File: config.mk
export PLATFORM = asap7
export DESIGN_NAME = uart_rx_sampler
export DESIGN_NICKNAME = d
export VERILOG_FILES = /design/src/rtl/uart_rx_sampler.sv
export SDC_FILE = /design/constraint.sdc
export NUM_CORES = 1
export LEC_CHECK = 0
export BUFFER_PORTS_ARGS = -buffer_cell BUFx2_ASAP7_75t_R
export CAP_MARGIN = 25
export CORE_UTILIZATION = 35
export CORNER = BC
export CTS_BUF_LIST = BUFx4_ASAP7_75t_R
export DETAILED_ROUTE_END_ITERATION = 8
export PLACE_DENSITY = 0.54
export SYNTH_ARGS = -nofsm -noshare
export SYNTH_HDL_FRONTEND = slang
export SYNTH_SLANG_ARGS = --single-unit
File: constraint.sdc
# times in ps, capacitances in fF
create_clock -name clk -period 230 [get_ports clk]
set_input_delay 23 -clock clk [delete_from_list [all_inputs] [get_ports clk]]
set_output_delay 23 -clock clk [all_outputs]
set_load 10 [all_outputs]
File: src/rtl/uart_rx_sampler.sv
// Oversampled UART receiver: start detect, mid-bit sampling, stop check; even parity when UART_RX_PARITY_EN is defined.
// Latency ~(1.5 + DATA_BITS [+1]) bit times from start edge plus 3 clk; no backpressure, rx_valid is a 1-clk pulse.
module uart_rx_sampler #(
  parameter int DATA_BITS  = 8,
  parameter int OVERSAMPLE = 16
) (
  input  logic                 clk,
  input  logic                 reset,
  input  logic                 s_tick,
  input  logic                 rx,
  output logic [DATA_BITS-1:0] rx_data,
  output logic                 rx_valid,
  output logic                 frame_err,
  output logic                 parity_err,
  output logic                 busy
);

  localparam int TW = $clog2(OVERSAMPLE);
  localparam int BW = $clog2(DATA_BITS + 1);
  localparam logic [TW-1:0] TICK_MID  = TW'(OVERSAMPLE / 2 - 1);
  localparam logic [TW-1:0] TICK_LAST = TW'(OVERSAMPLE - 1);
  localparam logic [BW-1:0] BIT_LAST  = BW'(DATA_BITS - 1);

  typedef enum logic [2:0] {
    IDLE,
    START,
    DATA,
    PARITY,
    STOP,
    BREAK
  } state_t;

  state_t               state, state_nxt;
  logic [TW-1:0]        tick_cnt, tick_nxt;
  logic [BW-1:0]        bit_cnt, bit_nxt;
  logic [DATA_BITS-1:0] shift, shift_nxt;
  logic [DATA_BITS-1:0] data_nxt;
  logic                 valid_nxt, ferr_nxt;
  logic                 rx_meta, rx_s;
`ifdef UART_RX_PARITY_EN
  logic                 par_bit, par_nxt;
  logic                 perr_q, perr_nxt;
`endif

  // Two-flop synchroniser; resets to the idle-high line level.
  always_ff @(posedge clk or posedge reset) begin
    if (reset) begin
      rx_meta <= 1'b1;
      rx_s    <= 1'b1;
    end else begin
      rx_meta <= rx;
      rx_s    <= rx_meta;
    end
  end

  always_ff @(posedge clk or posedge reset) begin
    if (reset) begin
      state     <= IDLE;
      tick_cnt  <= '0;
      bit_cnt   <= '0;
      shift     <= '0;
      rx_data   <= '0;
      rx_valid  <= 1'b0;
      frame_err <= 1'b0;
`ifdef UART_RX_PARITY_EN
      par_bit   <= 1'b0;
      perr_q    <= 1'b0;
`endif
    end else begin
      state     <= state_nxt;
      tick_cnt  <= tick_nxt;
      bit_cnt   <= bit_nxt;
      shift     <= shift_nxt;
      rx_data   <= data_nxt;
      rx_valid  <= valid_nxt;
      frame_err <= ferr_nxt;
`ifdef UART_RX_PARITY_EN
      par_bit   <= par_nxt;
      perr_q    <= perr_nxt;
`endif
    end
  end

  always_comb begin
    state_nxt = state;
    tick_nxt  = tick_cnt;
    bit_nxt   = bit_cnt;
    shift_nxt = shift;
    data_nxt  = rx_data;
    valid_nxt = 1'b0;
    ferr_nxt  = 1'b0;
`ifdef UART_RX_PARITY_EN
    par_nxt   = par_bit;
    perr_nxt  = 1'b0;
`endif
    case (state)
      IDLE: begin
        if (!rx_s) begin
          state_nxt = START;
          tick_nxt  = '0;
        end
      end
      START: begin
        if (s_tick) begin
          if (tick_cnt == TICK_MID) begin
            tick_nxt  = '0;
            bit_nxt   = '0;
            // A start bit that is already high again at mid-bit was noise.
            state_nxt = rx_s ? IDLE : DATA;
          end else begin
            tick_nxt = tick_cnt + TW'(1);
          end
        end
      end
      DATA: begin
        if (s_tick) begin
          if (tick_cnt == TICK_LAST) begin
            tick_nxt  = '0;
            shift_nxt = {rx_s, shift[DATA_BITS-1:1]};
            if (bit_cnt == BIT_LAST) begin
`ifdef UART_RX_PARITY_EN
              state_nxt = PARITY;
`else
              state_nxt = STOP;
`endif
            end else begin
              bit_nxt = bit_cnt + BW'(1);
            end
          end else begin
            tick_nxt = tick_cnt + TW'(1);
          end
        end
      end
`ifdef UART_RX_PARITY_EN
      PARITY: begin
        if (s_tick) begin
          if (tick_cnt == TICK_LAST) begin
            tick_nxt  = '0;
            par_nxt   = rx_s;
            state_nxt = STOP;
          end else begin
            tick_nxt = tick_cnt + TW'(1);
          end
        end
      end
`endif
      STOP: begin
        if (s_tick) begin
          if (tick_cnt == TICK_LAST) begin
            tick_nxt = '0;
            if (rx_s) begin
              data_nxt  = shift;
              valid_nxt = 1'b1;
`ifdef UART_RX_PARITY_EN
              perr_nxt  = par_bit ^ (^shift);
`endif
              state_nxt = IDLE;
            end else begin
              ferr_nxt  = 1'b1;
              state_nxt = BREAK;
            end
          end else begin
            tick_nxt = tick_cnt + TW'(1);
          end
        end
      end
      BREAK: begin
        // Held-low line: stay here so a long break reports only one error.
        if (rx_s) state_nxt = IDLE;
      end
      default: state_nxt = IDLE;
    endcase
  end

`ifdef UART_RX_PARITY_EN
  assign parity_err = perr_q;
`else
  assign parity_err = 1'b0;
`endif

  assign busy = (state != IDLE);

endmodule

* After elaboration in Yosys (flattened, before gate mapping)
Cells that the tools add are included.
Operators by class: add/sub/neg operators 2, equal/unequal tests 18, multiplexer cells 32, reduce and logical (&&, ||, !) cells 10
Operator list (number):
- two-way mux 4 bit | 10
- two-way mux 3 bit | 10
- != test 2 bit, second input constant | 10
- case mux 3 bit (5 select lines) | 1
- case mux 4 bit (3 select lines) | 1
- AND reduction 9 bit | 1
- adder 4 x 1 -> 4 bit, second input constant | 2
- == test 4 x 3 -> 1 bit, second input constant | 2
- two-way mux 1 bit | 8
- case mux 4 bit (2 select lines) | 1
- AND reduction 4 bit | 2
- == test 3 bit, second input constant | 2
- AND reduction 6 bit | 1
- nonzero test 3 bit | 2
- == test 4 bit, second input constant | 1
- == test 3 x 1 -> 1 bit, second input constant | 1
- == test 3 x 2 -> 1 bit, second input constant | 1
- zero test 3 bit | 1
- AND reduction 3 bit | 1
- two-way mux 2 bit | 1
- != test 2 x 1 -> 1 bit, second input constant | 1
- nonzero test 2 bit | 1
- OR reduction 2 bit | 1
Storage, ports and cells: register bits after elaboration 31, word-level logic and storage cells 71

* Logic depth before layout (Yosys ltp)
Gate-level depths: netlist (run 1).
depth in word-level cells 5, mapped depth 8, depth with buffers taken out 5

* Worst setup path after synthesis (run 1)
Ideal clock, no wire load.
path type register to register, start point register tick_cnt[2], end point register rx_data[4], setup time 14.8 ps, arrival 177.7 ps, slack 37.6 ps, cell stages (with the launch flop) 8, buffers on the path 2, clock period less this slack 192.4 ps, path through DFFASRHQNx1 > NOR3x2 > AND3x4 > AND4x1 > BUFx6f > BUFx12f > NAND2x1 > OA21x2
Between the ends: cells in the longest elaborated chain, start to end 2
Ends and longest elaborated chain:
- start: declaration | RTL line 34 | logic [TW-1:0] tick_cnt, tick_nxt;
- start signal: assignment | RTL line 71 | tick_cnt <= tick_nxt;
- == test 4 bit | RTL line 149 | if (tick_cnt == TICK_LAST) begin
- AND reduction 4 bit (no source line)
- end signal: assignment | RTL line 74 | rx_data <= data_nxt;
- end: declaration | RTL line 11 | output logic [DATA_BITS-1:0] rx_data,
Every way passes these cells. A chain may end at the register's enable or synchronous reset.

* Final worst setup path (run 1)
start point register state[1], end point output busy
Between the ends: cells in the longest elaborated chain, start to end 1
Ends and longest elaborated chain:
- start: declaration | RTL line 33 | state_t state, state_nxt;
- start signal: assignment | RTL line 70 | state <= state_nxt;
- nonzero test 3 bit | RTL line 181 | assign busy = (state != IDLE);
- end: declaration | RTL line 15 | output logic busy
Every way passes these cells.

==> results of run 1 <==
[placed cells by master, fill, tap and decap left out, drive strengths merged]
cell / instances
DFFASRHQN: 31
TIEHI: 31
BUF: 27
INV: 26
NAND2: 17
AND3: 13
OA21: 11
AO21: 10
AOI21: 8
AND4: 8
AND2: 7
OR3: 5
NOR2: 4
OR2: 3
OA211: 3
AO211: 2
NOR3: 1
OA31: 1
OR4: 1
OR5: 1
AOI22: 1
NAND3: 1
MAJ: 1
OAI21: 1
AO221: 1
OAI22: 1
TIELO: 1
[area by class of cell]
| type | count | area (sq um) | share of cell area (%) |
|---|---|---|---|
| flip-flops and latches | 31 | 11.8 | 40.6 |
| multi-input cells | 101 | 10.7 | 36.8 |
| well taps | 60 | 1.75 | 6.04 |
| repair buffers | 22 | 1.68 | 5.79 |
| tie cells | 32 | 1.40 | 4.83 |
| inverters | 23 | 1.02 | 3.52 |
| clock buffers | 5 | 0.510 | 1.76 |
| clock inverters | 3 | 0.190 | 0.654 |
[power by group]
| part | internal (W) | switching [W] | leakage, nW |
|---|---|---|---|
| Combinational | 0.000112 | 0.000151 | 10.5 |
| Sequential | 0.000168 | 0.0000424 | 3.43 |
| Clock | 0.0000570 | 0.0000739 | 0.495 |
[critical path, stage by stage, from the launching register on]
cell and delay (ps):
DFFASRHQNx1 68, AND2x2 30, NAND2x1 16, BUFx2 32
[through the flow]
step           total power (W)  instances
6_report              0.000605        277
5_1_grt               0.000627        277
4_1_cts               0.000608        277
3_5_place_dp          0.000476        266
3_3_place_gp          0.000478        266
2_1_floorplan         0.000449        195
[worst min path at each step]
stage	startpoint	endpoint	cells after the start
after floorplan	rx	rx_meta	0
after global placement	rx	rx_meta	1
after detailed placement	rx	rx_meta	1
after CTS	rx	rx_meta	3
after global routing	rx	rx_meta	3
final	rx	rx_meta	3
[state kept, by name, summed over array words and instances (netlist names)]
name,cells
bit_cnt,4
frame_err,1
rx_data,8
rx_meta,1
rx_s,1
rx_valid,1
shift,8
state,3
tick_cnt,4
[routing by layer]
layer  part of all wire [%]  global-route usage (%)
M2                       40                    10.3
M3                       51                    9.33
M4                      6.1                    1.79
M5                      3.1                    2.01
M6                        0                       0
M7                        0                       0
[kinds of logic (layout without fill, tap and decap cells)]
kind of cell | after synthesis | in the layout
DFF | 31 | 31
and+or+nand+nor | 61 | 61
AOI/OAI and AO/OA | 39 | 39
other | 2 | 32
adders and majority gates | 1 | 1
buffers and inverters | 31 | 53
[repair_timing]
item / 4_1_cts / 5_1_grt
hold buffers: 3 / 0
setup buffers: 0 / 0
gates resized for setup: 0 / 0
endpoints found under the setup margin: 0 / 0
hold endpoints to repair: 8 / 0
==> results.md, run 1 <==
- Seq cells post-synth: 31
- Final core utilization: 43.0%
- CTS buffer count: 5
- Via count: 1572
- Max-Cap Viols: 0
- Crit path DAT: 188 ps
- 1st-pass router iterations: 2
- Gr usage total: 4.78%
- R2R depth: 5
- Area fraction of the dominant cell type after synthesis: 48.0%
- First-pass GRT wire length: 652 um
- Post-Synthesis Cells: 165
- Seq/Total Area, Yosys: 48.0%
- Post-synthesis xor/xnor area fraction: 0%
- Die X: 10.4 um
- Worst Setup Start Kind: flop
- Placed inst area: 28.1 sq um
- Final setup violation count: 0
- Post-Syn Area: 24.5 sq um
- M2 WL: 156 um
- Reg2Reg Launch Point: state[1]
- Die Area: 107 sq um
- Largest net degree at the start of global routing: 23
- Longest Clk Path Bufs: 2
- Setup slack after layout: 19.0 ps
- Vias in the first global route: 1446
- Data required, critical path: 207 ps
- Crit end category: primary output
- # fillers: 351
- TritonCTS clock tree: built
- Yosys warns: 1
- Initial Util: 36.3%
- Fin Clk Skew: 2.08 ps
- Core Rows: 30
- Critical path fanouts, max: 10
- Worst r2r dst: state[2]
- Ports: 16
- Detailed Route Iter0 Violations: 27
- Setup CP Type: reg2out
- Worst setup startpoint: state[1]
- Core Footprint: 67.4 sq um
- Hold_ws: 4.19 ps
- Top post-synthesis cells by count: 31 x DFFASRHQNx1, 22 x INVx1, 15 x NAND2x1
- Setup TNS: 0 ps
- Rel. slew slack: 77.1%
- Worst Tran Pin Value: 73.4 ps
- Largest family of logic cells by synthesized area: simple AND/OR/NAND/NOR gates
- Top post-synthesis cells by area: DFFASRHQNx1 48%, NAND2x1 5.4%, OA21x2 4.6%
- Critical Path End: busy
- Final nets: 220
- Clk slew on worst S/H paths: 15 ps
- Fmax: 4740 MHz
- M4 wire length: 24 um
- Reg2reg setup slack: 23 ps
- Simple-Gate Fraction of Synth Area: 24.6%
- Synth async-reset ratio: 100%
- Post-synth cell types: 34
- Port bufs: 14
- Mean Syn Cell Area: 0.148 sq um
- Ant diodes: 0
- Latest clock arrival within the worst-skew pair: 41 ps
- Post-synth top area cell: DFFASRHQNx1
- Wirelength per Cell: 1.42 um
- Fraction of layout cells with a size suffix above 1: 29.5%
- Final wirelength: 392 um
- Drt drc: 0
- Most frequent cell after synthesis: DFFASRHQNx1
- Post-layout min period: 211 ps
- Static Leak: 14.4 nW
- Peak VDD IR: 4.58 mV
- Area Overhead vs Synth: 18.3%
- # H-tree levels: 2
- DP Worst Slack: 25.5 ps
- Main synth FF type: DFFASRHQNx1
- DP Wirelength: 286 um
- Worst min-delay path class: in2reg
- Clock root buffer master: BUFx4
- Pwr Density: 20900 mW/mm^2
- Die Ht: 10.4 um
- GR Overflow Total: 0
- Post-DRT Antenna Nets: 0
- Status: finished, final reports clean
- Vias/cell: 5.68
- RSZ-0062 raised after global routing: no
- Post-synthesis compound-gate area fraction: 18.5%
- Final Max Slew Viols: 0
- Adder-Cell Fraction of Synth Area: 0.536%
- Final instance area: 29.0 sq um
- Fin crit share: 91.8%
- Clock sink count: 31
- Gp weighted congestion: 0.486
- Final Hold Fails: 0
- M3 Wirelength: 198 um
Note: power is estimated with default switching activity, not from simulation.
==> inputs of run 2 (changes only) <==
ABC_AREA = 1   (was not set)
CORE_UTILIZATION = 62   (was 35)
GPL_TIMING_DRIVEN = 1   (was not set)
PLACE_DENSITY = 0.83   (was 0.54)
==> results.md, run 2 <==
- Status: finished, final reports clean (unchanged)
- Area fraction of the dominant cell type after synthesis: 40.6% (was 48.0%)
- Most common cell after layout, fill and taps aside: INVx1
- Vias in the first global route: 1598 (was 1446)
- Core Footprint: 45.9 sq um (was 67.4 sq um)
- Area Overhead vs Synth: 13.3% (was 18.3%)
- Post-Synthesis Cells: 207 (was 165)
- GR Layer Usage M3: 13.5% (was 9.33%)
- GR Overflow Total: 0 (unchanged)
- Die Area: 78.1 sq um (was 107 sq um)
- Design Power: 0.000755 W (was 0.000605 W)
- M3 Wirelength: 195 um (was 198 um)
- DP Wirelength: 298 um (was 286 um)
- Top post-synthesis cells by count: 32 x INVx1, 31 x DFFASRHQNx1, 27 x NOR2x1 (was 31 x DFFASRHQNx1, 22 x INVx1, 15 x NAND2x1)
- Latest clock arrival within the worst-skew pair: 41 ps (about the same)
- Fmax: 4620 MHz (was 4740 MHz)
- Gp weighted congestion: 0.529 (was 0.486)
- Max stage delay cell, worst path: DFFASRHQNx1 (unchanged)
- Detailed Route Iter0 Violations: 23 (was 27)
- Pwr Density: 23000 mW/mm^2 (was 20900 mW/mm^2)
- TritonCTS clock tree: built (unchanged)
- Synth async-reset ratio: 100% (unchanged)
- 1st-pass router iterations: 3 (was 2)
- Data required, critical path: 207 ps (about the same)
- Critical path fanouts, max: 4 (was 10)
- Yosys warns: 1 (unchanged)
- Post-synth cell types: 29 (was 34)
- Main synth FF type: DFFASRHQNx1 (unchanged)
- M2 WL: 151 um (was 156 um)
- Worst Tran Pin Value: 71.4 ps (was 73.4 ps)
- Fraction of layout cells with a size suffix above 1: 23.6% (was 29.5%)
- Core Rows: 25 (was 30)
- First-pass GRT wire length: 702 um (was 652 um)
- Most frequent cells in the layout: 32 x INVx1, 31 x DFFASRHQNx1, 31 x TIEHIx1 (was 31 x DFFASRHQNx1, 31 x TIEHIx1, 22 x INVx1)
- RSZ-0062 raised after global routing: no (unchanged)
- Clock sink count: 31 (unchanged)
- Largest registers: rx_data x8, shift x8 (unchanged)
- Via count: 1758 (was 1572)
- Crit path DAT: 194 ps (was 188 ps)
- Crit path cell chain: NAND2x2 > NOR2x1 > INVx1 > BUFx2 (was AND2x2 > NAND2x1 > BUFx2)
- Busiest layer in global routing: M2 (unchanged)
- Die X: 8.84 um (was 10.4 um)
- Seq cells post-synth: 31 (unchanged)
- Fin Clk Skew: 1.99 ps (was 2.08 ps)
- Crit-path leading delay family: flip-flops (unchanged)
- Final Hold Fails: 0 (unchanged)
- Vias/cell: 5.71 (was 5.68)
- Clk slew on worst S/H paths: 15 ps (about the same)
- Grt M4 use: 2.40% (was 1.79%)
- Ports: 16 (unchanged)
- Initial Util: 63.1% (was 36.3%)
- Hold Crit Depth: 3 (unchanged)
- CTS buffer count: 5 (unchanged)
- Clock root buffer master: BUFx4 (unchanged)
- Setup CP Type: reg2out (unchanged)
- Port bufs: 14 (unchanged)
- Post-Syn Area: 29.0 sq um (was 24.5 sq um)
- Longest Clk Path Bufs: 2 (unchanged)
- Ant diodes: 0 (unchanged)
- Grt M2 use: 16.3% (was 10.3%)
- Post-synth top area cell: DFFASRHQNx1 (unchanged)
- Static Leak: 17.0 nW (was 14.4 nW)
- Gr usage total: 7.12% (was 4.78%)
- Most frequent cell after synthesis: INVx1 (was DFFASRHQNx1)
- Largest net degree at the start of global routing: 32 (was 23)
- Final setup violation count: 0 (unchanged)
- CP max stage delay: 61 ps (was 68 ps)
- Top post-synthesis cells by area: DFFASRHQNx1 41%, NOR2x1 8.2%, AO21x1 5.7% (was DFFASRHQNx1 48%, NAND2x1 5.4%, OA21x2 4.6%)
- Final Max Slew Viols: 0 (unchanged)
- Final wirelength: 400 um (was 392 um)
- Mean Syn Cell Area: 0.140 sq um (was 0.148 sq um)
- CP Depth: 4 (was 3)
- Peak VDD IR: 4.74 mV (was 4.58 mV)
- R2R depth: 9 (was 5)
- M4 wire length: 40 um (was 24 um)
- Post-DRT Antenna Nets: 0 (unchanged)
- # H-tree levels: 2 (unchanged)
- Rel. slew slack: 77.7% (was 77.1%)
- Post-CTS Resized: 0 (unchanged)
- Crit end category: primary output (unchanged)
- Setup TNS: 0 ps (unchanged)
- Fin crit share: 94.1% (was 91.8%)
- Worst Setup Start Kind: flop (unchanged)
- Worst min-delay path class: in2reg (unchanged)
- Drt drc: 0 (unchanged)
- Post-layout min period: 217 ps (was 211 ps)
- Wirelength per Cell: 1.30 um (was 1.42 um)
- Max-Cap Viols: 0 (unchanged)
- CP Buf/Inv Count: 2 (was 1)
- Die Ht: 8.84 um (was 10.4 um)
- Seq/Total Area, Yosys: 40.6% (was 48.0%)
- Final nets: 261 (was 220)
==> run 2: repair_timing <==
action / 4_1_cts / 5_1_grt
endpoints found under the setup margin: 0 / 1
hold endpoints to repair: 1 / 0
hold buffers: 2 / 0
setup buffers: 0 / 3
==> run 2: path summary, 6_finish.rpt <==
| kind | from | endpoint | slack [ps] |
|---|---|---|---|
| max | state[1] | busy | 13 |
| min | rx | rx_meta | 4 |
| max reg2reg | state[0] | tick_cnt[1] | 20 |
| min reg2reg | rx_meta | rx_s | 31 |
| max in group asynchronous | reset | rx_s | 186 |
| min in group asynchronous | reset | frame_err | 5 |
==> run 2: layer usage <==
layer  share of wire [%]  vias to the layer above
M4                    10                       15
M6                     0                        0
M1                     -                      703
M7                     0                        -
M3                    49                       86
M5                   3.3                        0
M2                    38                      954
==> run 2: cell families after synthesis <==
group                  share of synthesized area (%)
other                                          0.302
flip-flops                                      40.6
AND/OR/NAND/NOR                                 33.2
buffers and inverters                           11.2
AO/OA/AOI/OAI                                   14.2
XOR/XNOR                                       0.554
==> run 2: area by class of cell <==
class                      instances  area [sq um]
inverter                          36          1.69
clock inverter                     3         0.190
clock buffer                       5         0.510
fill                             257          13.1
multi-input combinational        127          13.9
tap                               50          1.46
timing repair buffer              24          1.92
tie                               32          1.40
sequential                        31          11.8
==> run 2: worst reg2reg max path, stage delays in order, from the launching register on <==
cell	delay (ps)
DFFASRHQNx1	56
BUFx3	24
INVx3	11
NAND3x1	19
NAND2x1	21
NOR2x1	10
INVx1	17
AND2x4	24
NAND2x2	9
NAND2x2	7
==> run 2: metrics by stage <==
stage / setup WS (ps) / instances / utilization [%] / hold slack (ps) / area, sq um
3_3_place_gp: 22.0 / 295 / 68.9 / 24.1 / 31.7
5_1_grt: 6.78 / 308 / 71.5 / 2.05 / 32.8
3_5_place_dp: 21.4 / 295 / 68.9 / 24.1 / 31.7
2_1_floorplan: 34.8 / 237 / - / 13.0 / 30.3
4_1_cts: 5.15 / 305 / 70.8 / 2.88 / 32.5
6_report: 13.5 / 308 / 71.5 / 3.51 / 32.8
==> run 2: power breakdown <==
group / total (W) / switching [W] / internal (W)
sequential: 0.000216 / 0.0000394 / 0.000177
clock: 0.000130 / 0.0000731 / 0.0000570
combinational: 0.000409 / 0.000268 / 0.000141
total: 0.000755 / 0.000380 / 0.000375
==> inputs of run 3 (changes only) <==
ABC_AREA = 0   (was 1)
CORE_UTILIZATION = 61   (was 62)
CTS_CLUSTER_SIZE = 20   (was not set)
GPL_ROUTABILITY_DRIVEN = 0   (was not set)
==> results.md, run 3 (synthesis results as in run 1) <==
- Ports: 16 (unchanged)
- Largest registers: rx_data x8, shift x8 (unchanged)
- Clock Power Share: 21.2% (was 17.2%)
- Port bufs: 14 (unchanged)
- Fraction of layout cells with a size suffix above 1: 29.5% (was 23.6%)
- Clk slew on worst S/H paths: 15 ps (about the same)
- 1st-pass router iterations: 2 (was 3)
- Clock sink count: 31 (unchanged)
- Crit path cell chain: BUFx3 > AND2x2 > NAND2x1 > BUFx2 (was NAND2x2 > NOR2x1 > INVx1 > BUFx2)
- Peak VDD IR: 6.38 mV (was 4.74 mV)
- Max stage delay cell, worst path: DFFASRHQNx1 (unchanged)
- Crit end category: primary output (unchanged)
- Int Pwr: 0.000343 W (was 0.000375 W)
- Reg2reg setup slack: 21 ps (was 20 ps)
- Fin crit share: 94.5% (was 94.1%)
- Final wirelength: 378 um (was 400 um)
- Final Max Slew Viols: 0 (unchanged)
- Largest net degree at the start of global routing: 24 (was 32)
- Worst Setup Start Kind: flop (unchanged)
- Crit-path leading delay family: flip-flops (unchanged)
- Pwr Density: 21400 mW/mm^2 (was 23000 mW/mm^2)
- CP Buf/Inv Count: 2 (unchanged)
- Vias/cell: 6.17 (was 5.71)
- Setup TNS: 0 ps (unchanged)
- Die Area: 69.5 sq um (was 78.1 sq um)
- Post-CTS Hold Fix Bufs: 3 (was 2)
- Longest Clk Path Bufs: 2 (unchanged)
- Final nets: 220 (was 261)
- Wirelength per Cell: 1.44 um (was 1.30 um)
- Critical Path End: busy (unchanged)
- Core Footprint: 38.9 sq um (was 45.9 sq um)
- Latest clock arrival within the worst-skew pair: 41 ps (about the same)
- Die Ht: 8.33 um (was 8.84 um)
- Core Rows: 23 (was 25)
- Post-CTS Resized: 0 (unchanged)
- Clock root buffer master: BUFx4 (unchanged)
- Initial Util: 62.9% (was 63.1%)
- Die X: 8.33 um (was 8.84 um)
- Final setup violation count: 0 (unchanged)
- Worst Tran Pin Value: 68.7 ps (was 71.4 ps)
- RSZ-0062 raised after global routing: no (unchanged)
- Seq pwr share: 33.9% (was 28.7%)
- Rel. slew slack: 78.5% (was 77.7%)
- # fillers: 206 (was 257)
- Area Overhead vs Synth: 17.2% (was 13.3%)
- Combinational power share: 44.9% (was 54.1%)
- CP Depth: 4 (unchanged)
- CP max stage delay: 60 ps (was 61 ps)
- Static Leak: 14.6 nW (was 17.0 nW)
- TritonCTS clock tree: built (unchanged)
- First-pass GRT wire length: 670 um (was 702 um)
- DP Wirelength: 282 um (was 298 um)
- R2R depth: 6 (was 9)
- CTS buffer count: 5 (unchanged)
- Via count: 1624 (was 1758)
- Critical path fanouts, max: 6 (was 4)
- Design Power: 0.000614 W (was 0.000755 W)
- Data required, critical path: 207 ps (about the same)
- Post-layout min period: 217 ps (about the same)
- Post-DRT Antenna Nets: 0 (unchanged)
- Worst min-delay path class: in2reg (unchanged)
- Most frequent cells in the layout: 31 x DFFASRHQNx1, 31 x TIEHIx1, 22 x INVx1 (was 32 x INVx1, 31 x DFFASRHQNx1, 31 x TIEHIx1)
- Detailed Route Iter0 Violations: 33 (was 23)
- # H-tree levels: 2 (unchanged)
- GR Overflow Total: 0 (unchanged)
- Setup CP Type: reg2out (unchanged)
- Drt drc: 0 (unchanged)
- # Post-CTS Setup Buffers: 0 (unchanged)
- Max-Cap Viols: 0 (unchanged)
- Vias in the first global route: 1537 (was 1598)
- Worst r2r dst: rx_data[5] (was tick_cnt[1])
- Fmax: 4600 MHz (was 4620 MHz)
- Fin Clk Skew: 2.39 ps (was 1.99 ps)
- Crit path DAT: 194 ps (about the same)
- Final Hold Fails: 0 (unchanged)
- Worst setup startpoint: state[1] (unchanged)
- Reg2Reg Launch Point: tick_cnt[2] (was state[0])
- Net Switching: 0.000271 W (was 0.000380 W)
- Gr usage total: 7.59% (was 7.12%)
- Status: finished, final reports clean (unchanged)
- Ant diodes: 0 (unchanged)
- Sw frac: 44.1% (was 50.4%)
-- run 3: cell types whose count changed in the layout (fill, tap and decap cells not counted), moves of 6 or more --
cell,before,now
NOR2x1,27,4
NAND2x2,11,2
AO21x1,19,10
AND3x1,6,12
NAND3x1,9,1
OAI21x1,12,1
NOR2x2,6,0
INVx1,32,22
OA21x2,1,11
-- run 3: worst min path at each step --
stage	startpoint	endpoint	slack, ps	cells after the start
after floorplan	rx	rx_meta	13	0
after CTS	rx	rx_meta	3	3
after global routing	rx	rx_meta	2	3
final	rx	rx_meta	4	3
after detailed placement	rx	rx_meta	24	1
after global placement	rx	rx_meta	24	1
-- run 3: area by class of cell --
| class | instances | area [sq um] | area share, % |
|---|---|---|---|
| sequential | 31 | 11.8 | 41.0 |
| multi-input combinational | 101 | 10.7 | 37.2 |
| tie | 32 | 1.40 | 4.88 |
| timing repair buffer | 22 | 1.79 | 6.25 |
| tap | 46 | 1.34 | 4.68 |
| inverter | 23 | 1.02 | 3.56 |
| clock inverter | 3 | 0.190 | 0.661 |
| clock buffer | 5 | 0.510 | 1.78 |
-- run 3: power groups by stage --
stage | clock, W | combinational [W] | sequential [W]
final | 0.000130 | 0.000276 | 0.000208
after global routing | 0.000137 | 0.000285 | 0.000210
after CTS | 0.000131 | 0.000274 | 0.000208
after detailed placement | 0 | 0.000271 | 0.000211
after global placement | 0 | 0.000268 | 0.000210
after floorplan | 0 | 0.000252 | 0.000197
-- run 3: through the flow --
stage | utilization (%) | hold WS [ps] | instance area, sq um | worst slack [ps] | std cells
3_5_place_dp | 71.4 | 24.1 | 27.8 | 25.9 | 252
3_3_place_gp | 71.4 | 24.1 | 27.8 | 27.7 | 252
4_1_cts | 73.7 | 3.49 | 28.7 | 13.5 | 263
5_1_grt | 73.7 | 2.44 | 28.7 | 7.20 | 263
6_report | 73.7 | 3.77 | 28.7 | 12.6 | 263
2_1_floorplan | - | 13.0 | 25.8 | 37.6 | 195
-- run 3: worst reg2reg max path, stage by stage (launching register included) --
cell         delay (ps)
DFFASRHQNx1          59
NOR3x2               27
AND3x4               35
AND4x1               21
BUFx3                24
NAND2x1              14
OA21x2               17
-- run 3: metal layers --
| layer | global-route usage [%] | vias up | wire, um |
|---|---|---|---|
| M7 | 0 | - | 0 |
| M6 | 0 | 0 | 0 |
| M5 | 2.35 | 0 | 9 |
| M4 | 2.72 | 11 | 40 |
| M3 | 15.9 | 93 | 200 |
| M2 | 16.1 | 899 | 128 |
| M1 | - | 621 | - |
